===== config.mk =====
export PLATFORM = asap7
export DESIGN_NAME = masked_hpc2_mul_pipe
export DESIGN_NICKNAME = d
export VERILOG_FILES = /design/src/rtl/masked_hpc2_mul_pipe_pkg.sv /design/src/rtl/masked_hpc2_mul_pipe_share_unit.sv /design/src/rtl/masked_hpc2_mul_pipe.sv
export SDC_FILE = /design/constraint.sdc
export NUM_CORES = 1
export LEC_CHECK = 0
export ABC_AREA = 1
export BUFFER_PORTS_ARGS = -buffer_cell BUFx4_ASAP7_75t_R
export CELL_PAD_IN_SITES_DETAIL_PLACEMENT = 0
export CELL_PAD_IN_SITES_GLOBAL_PLACEMENT = 1
export CORE_UTILIZATION = 50
export CORNER = TC
export CTS_BUF_LIST = BUFx4_ASAP7_75t_R BUFx8_ASAP7_75t_R
export CTS_CLUSTER_SIZE = 28
export DETAILED_ROUTE_END_ITERATION = 8
export PLACE_DENSITY = 0.95
export SLEW_MARGIN = 20
export SYNTH_ARGS = -nofsm -noshare
export SYNTH_HDL_FRONTEND = slang
export SYNTH_SLANG_ARGS = --single-unit
export TNS_END_PERCENT = 1

===== constraint.sdc =====
# times in ps, capacitances in fF
create_clock -name in_clock -period 380 [get_ports in_clock]
set_clock_uncertainty 20 [all_clocks]
set_input_delay 19 -clock in_clock [delete_from_list [all_inputs] [get_ports in_clock]]
set_output_delay 19 -clock in_clock [all_outputs]
set_load 1 [all_outputs]

===== src/rtl/masked_hpc2_mul_pipe_pkg.sv =====
// Shared helpers for the HPC2 masked multiplier: multiplier mode, randomness indexing
// and the GF(2^w) reduction polynomials used by the GF product.
package aes128_package;
  typedef enum logic {MUL_AND = 1'b0, MUL_GF = 1'b1} mul_mode_e;

  function automatic int num_quad(input int n);
    return n * (n - 1) / 2;
  endfunction

  // R_{i,j} and R_{j,i} are one random word; the diagonal maps to 0 and is never consumed.
  function automatic int qindex(input int i, input int j, input int n);
    int lo;
    int hi;
    lo = (i < j) ? i : j;
    hi = (i < j) ? j : i;
    if (lo == hi) return 0;
    return lo * n - lo * (lo + 1) / 2 + hi - lo - 1;
  endfunction

  // Reduction term of the field polynomial, with the x^w term dropped.
  function automatic logic [31:0] gf_poly(input int w);
    case (w)
      1:       return 32'h1;
      2:       return 32'h3;
      3:       return 32'h3;
      4:       return 32'h3;
      5:       return 32'h5;
      6:       return 32'h3;
      7:       return 32'h3;
      8:       return 32'h1b;
      default: return 32'h3;
    endcase
  endfunction
endpackage


===== src/rtl/masked_hpc2_mul_pipe_share_unit.sv =====
// One output share of the HPC2 gadget: row-i U/W partial products (stage t1)
// and the XOR reduction of the registered row into C_i (stage t2).
module hpc2_share_unit
  import aes128_package::*;
#(
  parameter int        NUM_SHARES = 2,
  parameter int        BIT_WIDTH  = 1,
  parameter mul_mode_e MUL_MODE   = MUL_AND
) (
  input  logic [BIT_WIDTH-1:0]                 a,
  input  logic [NUM_SHARES-1:0][BIT_WIDTH-1:0] opr,
  input  logic [NUM_SHARES-1:0][BIT_WIDTH-1:0] rnd,
  output logic [NUM_SHARES-1:0][BIT_WIDTH-1:0] u,
  output logic [NUM_SHARES-1:0][BIT_WIDTH-1:0] w,
  input  logic [NUM_SHARES-1:0][BIT_WIDTH-1:0] u_reg,
  input  logic [NUM_SHARES-1:0][BIT_WIDTH-1:0] w_reg,
  output logic [BIT_WIDTH-1:0]                 c
);
  localparam logic [BIT_WIDTH-1:0] POLY = BIT_WIDTH'(gf_poly(BIT_WIDTH));

  function automatic logic [BIT_WIDTH-1:0] generic_mul(input logic [BIT_WIDTH-1:0] x,
                                                       input logic [BIT_WIDTH-1:0] y);
    logic [BIT_WIDTH-1:0] acc;
    logic [BIT_WIDTH-1:0] sh;
    logic                 msb;
    acc = '0;
    sh  = x;
    msb = 1'b0;
    if (MUL_MODE == MUL_AND) begin
      acc = x & y;
    end else begin
      for (int k = 0; k < BIT_WIDTH; k++) begin
        if (y[k]) acc = acc ^ sh;
        msb = sh[BIT_WIDTH-1];
        sh  = (sh << 1) ^ (msb ? POLY : '0);
      end
    end
    return acc;
  endfunction

  // Diagonal of opr carries Reg(B_i) and rnd is zero there, so W_{i,i} is always 0.
  always_comb begin
    u = '0;
    w = '0;
    for (int j = 0; j < NUM_SHARES; j++) begin
      u[j] = generic_mul(a, opr[j]);
      w[j] = generic_mul(a, rnd[j]) ^ rnd[j];
    end
  end

  always_comb begin
    c = '0;
    for (int j = 0; j < NUM_SHARES; j++) c = c ^ u_reg[j] ^ w_reg[j];
  end
endmodule


===== src/rtl/masked_hpc2_mul_pipe.sv =====
// Two-stage flow-controlled HPC2 masked multiplier; in_enable=0 freezes every register
// so in-flight operations resume exactly and no randomness is consumed twice.
module masked_hpc2_mul_pipe
  import aes128_package::*;
#(
  parameter int        NUM_SHARES = 2,
  parameter int        BIT_WIDTH  = 1,
  parameter mul_mode_e MUL_MODE   = MUL_AND
) (
  input  logic                                        in_clock,
  input  logic                                        in_reset,
  input  logic                                        in_enable,
  input  logic                                        in_valid,
  input  logic [NUM_SHARES*BIT_WIDTH-1:0]             in_b,
  input  logic [num_quad(NUM_SHARES)*BIT_WIDTH-1:0]   in_r,
  input  logic [NUM_SHARES*BIT_WIDTH-1:0]             in_a,
  output logic                                        out_a_req,
  output logic [NUM_SHARES*BIT_WIDTH-1:0]             out_c,
  output logic                                        out_valid
);
  localparam int N = NUM_SHARES;
  localparam int W = BIT_WIDTH;
  localparam int Q = num_quad(NUM_SHARES);

  logic [N-1:0][N-1:0][W-1:0] v_q;
  logic [Q-1:0][W-1:0]        r_q;
  logic [N-1:0][N-1:0][W-1:0] rr;
  logic [N-1:0][N-1:0][W-1:0] u_d, w_d, u_q, w_q;
  logic [N-1:0][W-1:0]        c_share;
  logic                       valid_t1, valid_t2;

  // v_q diagonal holds Reg(B_i); off-diagonal holds Reg(B_j ^ R_{i,j}).
  always_ff @(posedge in_clock or posedge in_reset) begin
    if (in_reset) begin
      v_q      <= '0;
      r_q      <= '0;
      u_q      <= '0;
      w_q      <= '0;
      valid_t1 <= 1'b0;
      valid_t2 <= 1'b0;
    end else if (in_enable) begin
      valid_t1 <= in_valid;
      valid_t2 <= valid_t1;
      if (in_valid) begin
        r_q <= in_r;
        for (int i = 0; i < N; i++) begin
          for (int j = 0; j < N; j++) begin
            v_q[i][j] <= (i == j) ? in_b[i*W +: W]
                                  : in_b[j*W +: W] ^ in_r[qindex(i, j, N)*W +: W];
          end
        end
      end
      if (valid_t1) begin
        u_q <= u_d;
        w_q <= w_d;
      end
    end
  end

  always_comb begin
    rr = '0;
    for (int i = 0; i < N; i++) begin
      for (int j = 0; j < N; j++) begin
        if (i != j) rr[i][j] = r_q[qindex(i, j, N)];
      end
    end
  end

  for (genvar i = 0; i < N; i++) begin : g_share
    hpc2_share_unit #(
      .NUM_SHARES(N),
      .BIT_WIDTH (W),
      .MUL_MODE  (MUL_MODE)
    ) u_unit (
      .a    (in_a[i*W +: W]),
      .opr  (v_q[i]),
      .rnd  (rr[i]),
      .u    (u_d[i]),
      .w    (w_d[i]),
      .u_reg(u_q[i]),
      .w_reg(w_q[i]),
      .c    (c_share[i])
    );
    assign out_c[i*W +: W] = valid_t2 ? c_share[i] : '0;
  end

  assign out_a_req = valid_t1;
  assign out_valid = valid_t2;
endmodule

== Yosys cells after proc, flatten, opt, wreduce, memory -nomap -nowiden ==
Index checks and enable logic that the tools add are counted.

* Register bits: 13
* Bits of input ports: 9

* Muxes and demuxes: 2
* Bitwise logic cells: 14
* Reduce and logical (&&, ||, !) cells: 2

{| class="wikitable"
|+ Operators with widths
! kind !! number
|-
| $xor A1 B1 Y1 || 8
|-
| $and A1 B1 Y1 || 6
|-
| $reduce_and A2 Y1 || 2
|-
| $mux W1 || 2
|}

== Depth between registers and ports, before layout ==
Gate-level depths: netlist (run 1).

* Depth in word-level cells: 3
* Depth in mapped cells: 4
* Gate-level depth less buffers: 4

== Modules after synthesis ==
Synthesis (run 1) repeated with hierarchy kept, for this count alone.

* Cell total of the unflattened synthesis: 102
* Area, all modules: 13.384 µm²

{| class="wikitable"
|+ Modules (own cells, without submodules)
! module !! times used !! cells an instance !! area an instance (µm²) !! seq. area each (µm²)
|-
| masked_hpc2_mul_pipe || 1 || 84 || 11.518 || 5.686
|-
| hpc2_share_unit || 2 || 9 || 0.933 || 0.000
|}

== Worst setup path before layout (run 1) ==
Ideal clock, no wire load.

* Path kind: register to register
* Start: reg valid_t1 (netlist: out_a_req)
* End: reg u_q[1] (netlist bit)
* Setup time: 28.3 ps
* Arrival: 139.3 ps
* Path slack: 192.4 ps
* Cell stages (with the launch flop): 5
* Buffers on the path: 0
* Cells stage by stage: DFFASRHQNx1 -> INVx4 -> NAND2x2 -> NAND2x1 -> OAI21x1

* Cells in the longest elaborated chain, start to end: 1

{| class="wikitable"
|+ RTL lines
! element !! RTL line !! source
|-
| from (decl) || masked_hpc2_mul_pipe.sv:30 || <nowiki>logic valid_t1, valid_t2;</nowiki>
|-
| from (signal assigned) || masked_hpc2_mul_pipe.sv:42 || <nowiki>valid_t1 <= in_valid;</nowiki>
|-
| $reduce_and A2 Y1 (no source line) || n/a ||
|-
| to (signal assigned) || masked_hpc2_mul_pipe.sv:54 || <nowiki>u_q <= u_d;</nowiki>
|-
| to (decl) || masked_hpc2_mul_pipe.sv:28 || <nowiki>logic [N-1:0][N-1:0][W-1:0] u_d, w_d, u_q, w_q;</nowiki>
|}

No other way between the ends.
A chain may end at the register's enable or synchronous reset.

== Final worst setup path (run 1) ==
* Start: reg u_q[0] (netlist bit)
* End: out out_c[0]

* Cells in the longest elaborated chain, start to end: 3

{| class="wikitable"
|+ RTL lines
! element !! RTL line !! source
|-
| $xor A1 B1 Y1 (2 in series) || masked_hpc2_mul_pipe_share_unit.sv:53 || <nowiki>for (int j = 0; j < NUM_SHARES; j++) c = c ^ u_reg[j] ^ w_reg[j];</nowiki>
|-
| $mux W1 || masked_hpc2_mul_pipe.sv:84 || <nowiki>assign out_c[i*W +: W] = valid_t2 ? c_share[i] : '0;</nowiki>
|-
| to (decl) || masked_hpc2_mul_pipe.sv:18 || <nowiki>output logic [NUM_SHARES*BIT_WIDTH-1:0] out_c,</nowiki>
|}

No other way between the ends.

==> run_results.csv, run 1 <==
group,metric,value,unit
sta,setup_tns,0,ps
cells_and_area,final_cells,145,
placement,routabilityCongestion,0.4654,
route,drtPass1Iterations,2,
floorplan,io_pins,13,
cells_and_area,fin_util,0.7381,
synth,synth_most_common_cell,"DFFASRHQNx1",
synth,synth-seq-area-share,0.4708,
global_routing,grt_start_max_net_pins,14,
clock_tree,clock-sinks,13,
clock_tree,clock_latency,49,ps
global_routing,grt_pass1_vias,694,
sta,hold_viol,0,
placement,hpwl,121.1,um
synth,yosysWarnings,1,
sta,rsz0062_at_grt,"false",
clock_tree,cts_max_level,1,
flow_run,maxCapViolCount,0,
power,power_density,7604,mW/mm2
worst_setup_path,endpoint_kind,"output port",
synth,synthTopCellsByArea,"DFFASRHQNx1, OAI21x1, NAND2x1, XOR2x2, AO21x2",
sta,timing.final.crit_period,255.1,ps
clock_tree,post-cts-setup-buffers,0,
clock_tree,cts_buffers,3,
global_routing,grt_usage,0.05353,
route,drc_errors,0,
floorplan,die_area,43.23,um2
sta,slew_headroom,0.6582,
cells_and_area,num-fill-cells,119,
sta,fmax,3921,MHz
sta,post-route-period-util,0.6712,
cells_and_area,regArea,4.928,um2
cells_and_area,antenna_cells,0,
synth,synthCells,71,
hold_path,hold_path_class,"in2reg",
route,finalWirelength,162,um
power,irDropWorstVdd,2.248,mV
sta,worst_pin_slew,109.4,ps
power,power.total,0.1100,mW
global_routing,grt_first_pass_wirelength,283,um
floorplan,die_h,6.575,um
route,drtIter0Drc,9,
placement,io_buffers,12,
synth,synth_seq_cells,13,
synth,synth_ff_type,"DFFASRHQNx1",
synth,synthArstFlopShare,1.000,
worst_setup_path,path_cells,"XOR2x2, NAND2x1, AOI21x1, BUFx4",
sta,hold_slack,2.773,ps
synth,syn_area_per_cell,0.1474,um2
clock_tree,clock_path_buffers,2,
clock_tree,clock-root-buffer,"BUFx4",
route,vias_per_cell,4.959,
sta,slew_violations,0,
cells_and_area,multi_input_area,4.855,um2
global_routing,grt-ovfl-total,0,
power,leakage,9.622,nW
cells_and_area,syn2layout_area_growth,38.17,%
route,routed-via-count,719,
worst_setup_path,cp-start-kind,"register",
synth,synth_top_area_share,0.4708,
worst_setup_path,slowest_stage,"DFFASRHQNx1",
synth,ys_types,18,
worst_setup_path,slowest_delay,74,ps
clock_tree,cts_tree,"built",
floorplan,die_w,6.575,um
floorplan,start_util,0.5342,
clock_tree,cts_resized,0,
cells_and_area,drive_gt1_frac,0.4248,
floorplan,num_rows,16,
worst_setup_path,arrival,216,ps
run_status,status,"completed",
route,detail-route-antenna-nets,0,
sta,setup_viol,0,
clock_tree,clkTransAtPathRegs,18,ps
worst_setup_path,worstPathRequired,341,ps
placement,place.detailed.instances,126,
cells_and_area,final_nets,123,
clock_tree,ctsHoldBuffers,14,
worst_setup_path,worstSetupPathType,"reg2out",
route,wire_per_inst,1.117,um
worst_setup_path,cp_max_fo,4,
synth,post-synth-top-area-cell,"DFFASRHQNx1",
synth,synth_common_cells,"DFFASRHQNx1, OAI21x1, INVx1, NAND2x1",
floorplan,coreArea,19.60,um2
synth,syn_area,10.47,um2
## path summary, 6_finish.rpt
kind | startpoint | to | slack [ps] | cells past startpoint
worst max-delay path | u_q[0] | out_c[0] | 125 | 4
worst min-delay path | in_b[1] | v_q[1] | 3 | 3
worst max register to register | out_a_req | w_q[2] | 186 | 4
worst min register to register | out_valid | out_valid | 48 | 1
max in group asynchronous | in_reset | u_q[2] | 302 | 4
min in group asynchronous | in_reset | out_a_req | 14 | 4
## report_power, final
group / switching [mW] / internal [mW] / total, mW
clock: 0.0140 / 0.0149 / 0.0289
sequential: 0.00585 / 0.0385 / 0.0443
combinational: 0.0167 / 0.0200 / 0.0367
## area by class of cell
class,instances,share of cell area
flip-flops and latches,13,0.3407
multi-input cells,46,0.3357
repair buffers,27,0.1603
well taps,32,0.06452
tie cells,13,0.03931
inverters,10,0.03427
clock buffers,3,0.02117
clock inverters,1,0.004032
## cell usage in the layout, fill, tap and decap left out
| cell type | n |
|---|---|
| BUFx4 | 15 |
| BUFx2 | 15 |
| DFFASRHQNx1 | 13 |
| TIEHIx1 | 13 |
| OAI21x1 | 10 |
| INVx1 | 8 |
| NAND2x1 | 8 |
| AO21x2 | 5 |
| NOR2x1 | 5 |
| AO21x1 | 4 |
| XOR2x2 | 4 |
| INVx2 | 2 |
| AND3x1 | 2 |
| OR2x2 | 2 |
| AND2x2 | 2 |
| AOI21x1 | 2 |
| AND2x4 | 1 |
| INVx4 | 1 |
| NAND2x2 | 1 |
## sequential cells by signal (all words and copies together) (netlist names)
| register | cells |
|---|---|
| u_q | 4 |
| v_q | 4 |
| w_q | 2 |
| out_a_req | 1 |
| out_valid | 1 |
| r_q | 1 |
## through the flow
step	instance area (um2)	setup slack, ps
CTS	14.39	124.3
floorplan	10.99	192.4
global placement	13.01	182.1
detailed placement	13.01	179.7
finish	14.46	124.9
global route	14.46	117.8
## per-layer routing
| metal | up-vias | global-route usage | routed length (um) |
|---|---|---|---|
| M1 | 294 | - | - |
| M2 | 381 | 0.09846 | 53 |
| M3 | 33 | 0.1108 | 85 |
| M4 | 11 | 0.01683 | 13 |
| M5 | 0 | 0.03651 | 10 |
| M6 | 0 | 0 | 0 |
| M7 | - | 0 | 0 |
## cells by family (layout without fill, tap and decap cells)
group	Yosys count	after routing	synth area share
DFF	13	13	0.4708
xor gates and xnor gates	4	4	0.06128
AOI/OAI and AO/OA	21	21	0.2159
buffers and inverters	11	41	0.06128
other	1	13	0.004178
and+or+nand+nor	21	21	0.1866
## worst max-delay path: cells and delay by family, from the launching register on
family	cells	cell delay, ps
flops	1	74
compound gates	1	12
xor+xnor	1	43
simple gates	1	10
buf+inv	1	27
Power figures use the tool's default switching activity.
==> run 2, diff against run 1 <==
--- a/config.mk
+++ b/config.mk
@@ -9,12 +9,12 @@
 export BUFFER_PORTS_ARGS = -buffer_cell BUFx4_ASAP7_75t_R
 export CELL_PAD_IN_SITES_DETAIL_PLACEMENT = 0
 export CELL_PAD_IN_SITES_GLOBAL_PLACEMENT = 1
-export CORE_UTILIZATION = 50
+export CORE_UTILIZATION = 42
 export CORNER = TC
 export CTS_BUF_LIST = BUFx4_ASAP7_75t_R BUFx8_ASAP7_75t_R
 export CTS_CLUSTER_SIZE = 28
 export DETAILED_ROUTE_END_ITERATION = 8
-export PLACE_DENSITY = 0.95
+export PLACE_DENSITY = 0.89
 export SLEW_MARGIN = 20
 export SYNTH_ARGS = -nofsm -noshare
 export SYNTH_HDL_FRONTEND = slang
==> constraint.sdc (replaced) <==
# times in ps, capacitances in fF
create_clock -name in_clock -period 220 [get_ports in_clock]
set_clock_uncertainty 20 [all_clocks]
set_input_delay 11 -clock in_clock [delete_from_list [all_inputs] [get_ports in_clock]]
set_output_delay 11 -clock in_clock [all_outputs]
set_load 1 [all_outputs]
==> run 2 against run 1 <==
- the run now ends with setup timing unresolved
- clock-buffer cell count up 1
- sequential power up 73%
- die area grew 13%
- first-iteration DRC count is 11% lower
- cell count is 4.8% higher
- wire length shrank 0.62%
- sequential share of layout area shrank 0.94 points
- worst setup slack lost 140 ps
- core utilization is 12 points lower
- highest routed layer unchanged
==> run_results.csv, run 2 (same netlist as run 1, synthesis figures left out) <==
group,metric,value,unit
run_status,status,"finished, violations left",
run_status,failed_checks,"setup timing",
clock_tree,post-cts-setup-buffers,0,
global_routing,grt-ovfl-total,0,
clock_tree,cts_max_level,1,
cells_and_area,final_cell_mix,"BUFx2, BUFx4, DFFASRHQNx1, TIEHIx1, OAI21x1",
cells_and_area,drive_gt1_frac,0.4397,
route,drc_errors,0,
cells_and_area,layout_commonest_cell,"BUFx2",
route,wire_per_inst,1.059,um
clock_tree,cts_tree,"built",
global_routing,grt_usage,0.04798,
cells_and_area,reg.largest.list,"u_q x4, v_q x4, w_q x2",
sta,slew_violations,0,
sta,setup_viol,2,
worst_setup_path,cp-start-kind,"register",
route,routed-via-count,691,
sta,slew_headroom,0.6487,
power,irDropWorstVdd,4.680,mV
cells_and_area,stdcell_area,14.87,um2
sta,post-route-period-util,1.088,
floorplan,start_util,0.4383,
clock_tree,clock_path_buffers,2,
power,power.internal,0.1347,mW
floorplan,coreArea,23.88,um2
sta,hold_slack,7.849,ps
power,pwr-share-seq,0.389,
worst_setup_path,slowest_stage,"DFFASRHQNx1",
power,p_comb_frac,0.330,
power,power_density,13230,mW/mm2
placement,io_buffers,12,
worst_setup_path,arrival,208,ps
global_routing,grt_start_max_net_pins,14,
worst_setup_path,slowest_delay,73,ps
cells_and_area,antenna_cells,0,
floorplan,io_pins,13,
route,vias_per_cell,4.546,
clock_tree,clock-root-buffer,"BUFx4",
worst_setup_path,endpoint_kind,"output port",
route,drtIter0Drc,8,
floorplan,die_h,6.992,um
sta,fmax,4179,MHz
power,leakage,9.954,nW
clock_tree,clkTransAtPathRegs,17,ps
route,finalWirelength,161,um
clock_tree,clock-sinks,13,
placement,placed_cell_area,13.12,um2
cells_and_area,final_nets,126,
floorplan,die_w,6.992,um
worst_setup_path,path_cells,"XOR2x2, NAND2x1, AOI21x1, BUFx4f",
cells_and_area,syn2layout_area_growth,42.07,%
sta,hold_viol,0,
floorplan,die_area,48.89,um2
power,p_sw_frac,0.3152,
worst_setup_path,r2r_cells,4,
worst_setup_path,cp_max_fo,4,
worst_setup_path,rrSetupSlack,31,ps
worst_setup_path,worstSetupPathType,"reg2out",
clock_tree,cts_buffers,3,
placement,dp_slack,25.66,ps
power,clockPowerShare,0.281,
worst_setup_path,worstPathRequired,189,ps
global_routing,grt_pass1_vias,735,
cells_and_area,num-fill-cells,140,
sta,worst_pin_slew,112.4,ps
sta,fin_ws,-19.30,ps
flow_run,maxCapViolCount,0,
power,p_sw,0.06203,mW
route,drtPass1Iterations,4,
sta,timing.final.crit_period,239.3,ps
hold_path,hold_path_class,"in2async",
placement,routabilityCongestion,0.4787,
sta,rsz0062_at_grt,"true",
global_routing,grt_first_pass_wirelength,297,um
sta,setup_tns,-38.18,ps
placement,hpwl,118,um
floorplan,num_rows,18,
clock_tree,clock_latency,49,ps
route,detail-route-antenna-nets,0,
==> run 2: worst paths after layout <==
path | to | start
setup / recovery | out_c[1] | u_q[2]
hold / removal | v_q[3] | in_reset
setup reg to reg | w_q[2] | out_a_req
hold reg to reg | out_valid | out_valid
max in group asynchronous | out_valid | in_reset
min in group in_clock | w_q[2] | in_a[1]
==> run 2: what timing repair did <==
item | in CTS | in global routing
hold buffers | 18 | 0
endpoints found under the hold margin | 26 | 0
gates resized for setup | 2 | 0
pin swaps | 2 | 3
setup endpoints to repair | 2 | 2
==> run 2: stage by stage <==
step	power [mW]	cells	utilization
2_1_floorplan	0.1237	83	-
3_3_place_gp	0.1362	130	0.5495
3_5_place_dp	0.1368	130	0.5495
4_1_cts	0.1976	152	0.6227
5_1_grt	0.2045	152	0.6227
6_report	0.1968	152	0.6227
==> run 2: layer usage <==
layer | part of all wire | wire, um | vias to the layer above | track usage
M7 | 0 | 0 | - | 0
M3 | 0.53 | 85 | 22 | 0.09891
M5 | 0.031 | 5 | 0 | 0.02153
M6 | 0 | 0 | 0 | 0
M1 | - | - | 300 | -
M4 | 0.081 | 13 | 9 | 0.02612
M2 | 0.35 | 57 | 360 | 0.08880
==> run 2: critical path: cells and delay by family (launching register included) <==
kind	cells	cell delay, ps
flops	1	73
xor+xnor	1	43
compound gates	1	13
buf+inv	1	21
simple gates	1	9
==> run 2: cell type report <==
type / count / area, um2 / area share
flip-flops and latches: 13 / 4.928 / 0.3314
well taps: 36 / 1.050 / 0.07059
clock buffers: 4 / 0.4082 / 0.02745
multi-input cells: 46 / 4.855 / 0.3265
inverters: 10 / 0.4957 / 0.03333
repair buffers: 30 / 2.566 / 0.1725
tie cells: 13 / 0.5686 / 0.03824
==> run 2: power by group through the flow <==
| stage | logic [mW] | clock network (mW) | registers [mW] |
|---|---|---|---|
| after floorplan | 0.0467 | 0 | 0.0769 |
| after global placement | 0.0584 | 0 | 0.0778 |
| after detailed placement | 0.0587 | 0 | 0.0781 |
| after CTS | 0.0651 | 0.0558 | 0.0768 |
| after global routing | 0.0686 | 0.0583 | 0.0776 |
| final | 0.0648 | 0.0554 | 0.0766 |
==> run 3, diff against run 2 <==
--- a/config.mk
+++ b/config.mk
@@ -7,14 +7,13 @@
 export LEC_CHECK = 0
 export ABC_AREA = 1
 export BUFFER_PORTS_ARGS = -buffer_cell BUFx4_ASAP7_75t_R
-export CELL_PAD_IN_SITES_DETAIL_PLACEMENT = 0
-export CELL_PAD_IN_SITES_GLOBAL_PLACEMENT = 1
-export CORE_UTILIZATION = 42
+export CAP_MARGIN = 5
+export CORE_UTILIZATION = 52
 export CORNER = TC
 export CTS_BUF_LIST = BUFx4_ASAP7_75t_R BUFx8_ASAP7_75t_R
 export CTS_CLUSTER_SIZE = 28
 export DETAILED_ROUTE_END_ITERATION = 8
-export PLACE_DENSITY = 0.89
+export PLACE_DENSITY = 0.88
 export SLEW_MARGIN = 20
 export SYNTH_ARGS = -nofsm -noshare
 export SYNTH_HDL_FRONTEND = slang
==> run 3 against run 2 <==
- the run still ends with setup timing unresolved
- sequential share of layout area down 0.13 points
- first-iteration DRC count up 38%
- clock-buffer cell count unchanged
==> run_results.csv, run 3 (same netlist as run 1, synthesis figures left out) <==
group,metric,value,unit
cells_and_area,final_cell_mix,"BUFx2, BUFx4, DFFASRHQNx1, TIEHIx1, OAI21x1",
route,wire_per_inst,1.127,um
route,drc_errors,0,
global_routing,grt_pass1_vias,752,
floorplan,num_rows,16,
sta,fin_ws,-20.86,ps
clock_tree,cts_buffers,3,
sta,hold_slack,5.820,ps
worst_setup_path,worstPathRequired,189,ps
route,routed-via-count,724,
floorplan,die_h,6.486,um
run_status,status,"finished, violations left",
cells_and_area,multi_input_area,4.855,um2
global_routing,grt_usage,0.05670,
worst_setup_path,worstSetupPathType,"reg2out",
floorplan,coreArea,19.13,um2
placement,routabilityCongestion,0.4807,
flow_run,maxCapViolCount,0,
clock_tree,cts_max_level,1,
clock_tree,clock_path_buffers,2,
floorplan,start_util,0.5472,
placement,placed_cell_area,13.01,um2
placement,io_buffers,12,
global_routing,grt_first_pass_wirelength,296,um
sta,setup_viol,2,
sta,worst_pin_slew,107.1,ps
clock_tree,clock-sinks,13,
power,power_density,13380,mW/mm2
global_routing,grt_start_max_net_pins,14,
route,detail-route-antenna-nets,0,
power,irDropWorstVdd,4.377,mV
cells_and_area,fin_util,0.7805,
placement,hpwl,118.3,um
sta,post-route-period-util,1.095,
sta,rsz0062_at_grt,"true",
cells_and_area,stdcell_area,14.93,um2
power,power.total,0.1998,mW
worst_setup_path,endpoint_kind,"output port",
sta,setup_tns,-37.94,ps
floorplan,die_area,42.07,um2
route,drtPass1Iterations,2,
clock_tree,clkTransAtPathRegs,17,ps
floorplan,io_pins,13,
sta,hold_viol,0,
sta,slew_violations,0,
clock_tree,clock-root-buffer,"BUFx4",
sta,timing.final.crit_period,240.9,ps
power,leakage,10.24,nW
cells_and_area,final_nets,128,
sta,fmax,4152,MHz
global_routing,grt-ovfl-total,0,
route,vias_per_cell,4.827,
cells_and_area,layout_commonest_cell,"BUFx2",
cells_and_area,reg.largest.list,"u_q x4, v_q x4, w_q x2",
worst_setup_path,cp_max_fo,4,
route,finalWirelength,169,um
floorplan,die_w,6.486,um
route,drtIter0Drc,11,
worst_setup_path,cp-start-kind,"register",
cells_and_area,syn2layout_area_growth,42.62,%
hold_path,hold_path_class,"in2async",
worst_setup_path,arrival,210,ps
clock_tree,clock_latency,49,ps
cells_and_area,regArea,4.928,um2
sta,slew_headroom,0.6654,
run_status,failed_checks,"setup timing",
clock_tree,cts_tree,"built",
cells_and_area,drive_gt1_frac,0.4492,
cells_and_area,antenna_cells,0,
cells_and_area,num-fill-cells,92,
[run 3: changes by cell type in the layout (fill, tap and decap cells not counted), sizes merged]
cell  before  now
BUF       34   36
[run 3: area by class of cell]
type                       count  share of cell area
multi-input combinational     46              0.3252
inverter                      10             0.03320
tap                           32             0.06250
clock buffer                   4             0.02734
tie                           13             0.03809
timing repair buffer          32              0.1836
sequential                    13              0.3301
[run 3: layer usage]
layer | wire [um] | global-route usage | up-vias
M6 | 0 | 0 | 0
M5 | 8 | 0.03074 | 0
M7 | 0 | 0 | -
M1 | - | - | 304
M2 | 55 | 0.09141 | 384
M4 | 11 | 0.01800 | 9
M3 | 94 | 0.1348 | 27
[run 3: timing repair]
action | CTS | global route
setup endpoints to repair | 2 | 2
gates cloned | 0 | 0
resized for setup | 2 | 0
hold endpoints to repair | 26 | 0
pin swaps | 3 | 0
setup buffers | 2 | 0
hold buffers | 18 | 0
[run 3: power breakdown]
group / internal (mW) / switching (mW) / leakage, nW
clock: 0.0325 / 0.0227 / 0.477
sequential: 0.0665 / 0.00966 / 2.14
combinational: 0.0378 / 0.0306 / 7.63
total: 0.137 / 0.0629 / 10.2
[run 3: through the flow]
step           std cells  worst slack, ps
2_1_floorplan         83            32.36
3_3_place_gp         126            26.00
3_5_place_dp         126            25.26
4_1_cts              150           -21.46
5_1_grt              150           -25.15
6_report             150           -20.86
[run 3: worst paths after layout]
path | slack (ps) | startpoint | endpoint | cells after the start
max in group asynchronous | 152 | in_reset | u_q[2] | 4
worst max register to register | 29 | out_a_req | w_q[2] | 4
worst min-delay path | 6 | in_reset | v_q[0] | 4
min in group in_clock | 10 | in_a[1] | w_q[2] | 5
worst max-delay path | -21 | w_q[1] | out_c[0] | 4
worst min register to register | 50 | out_valid | out_valid | 1
[run 3: worst max-delay path: stages (launching register included)]
cell and delay, ps:
DFFASRHQNx1 73, XOR2x2 43, NAND2x1 9, AOI21x1 14
BUFx4f 21
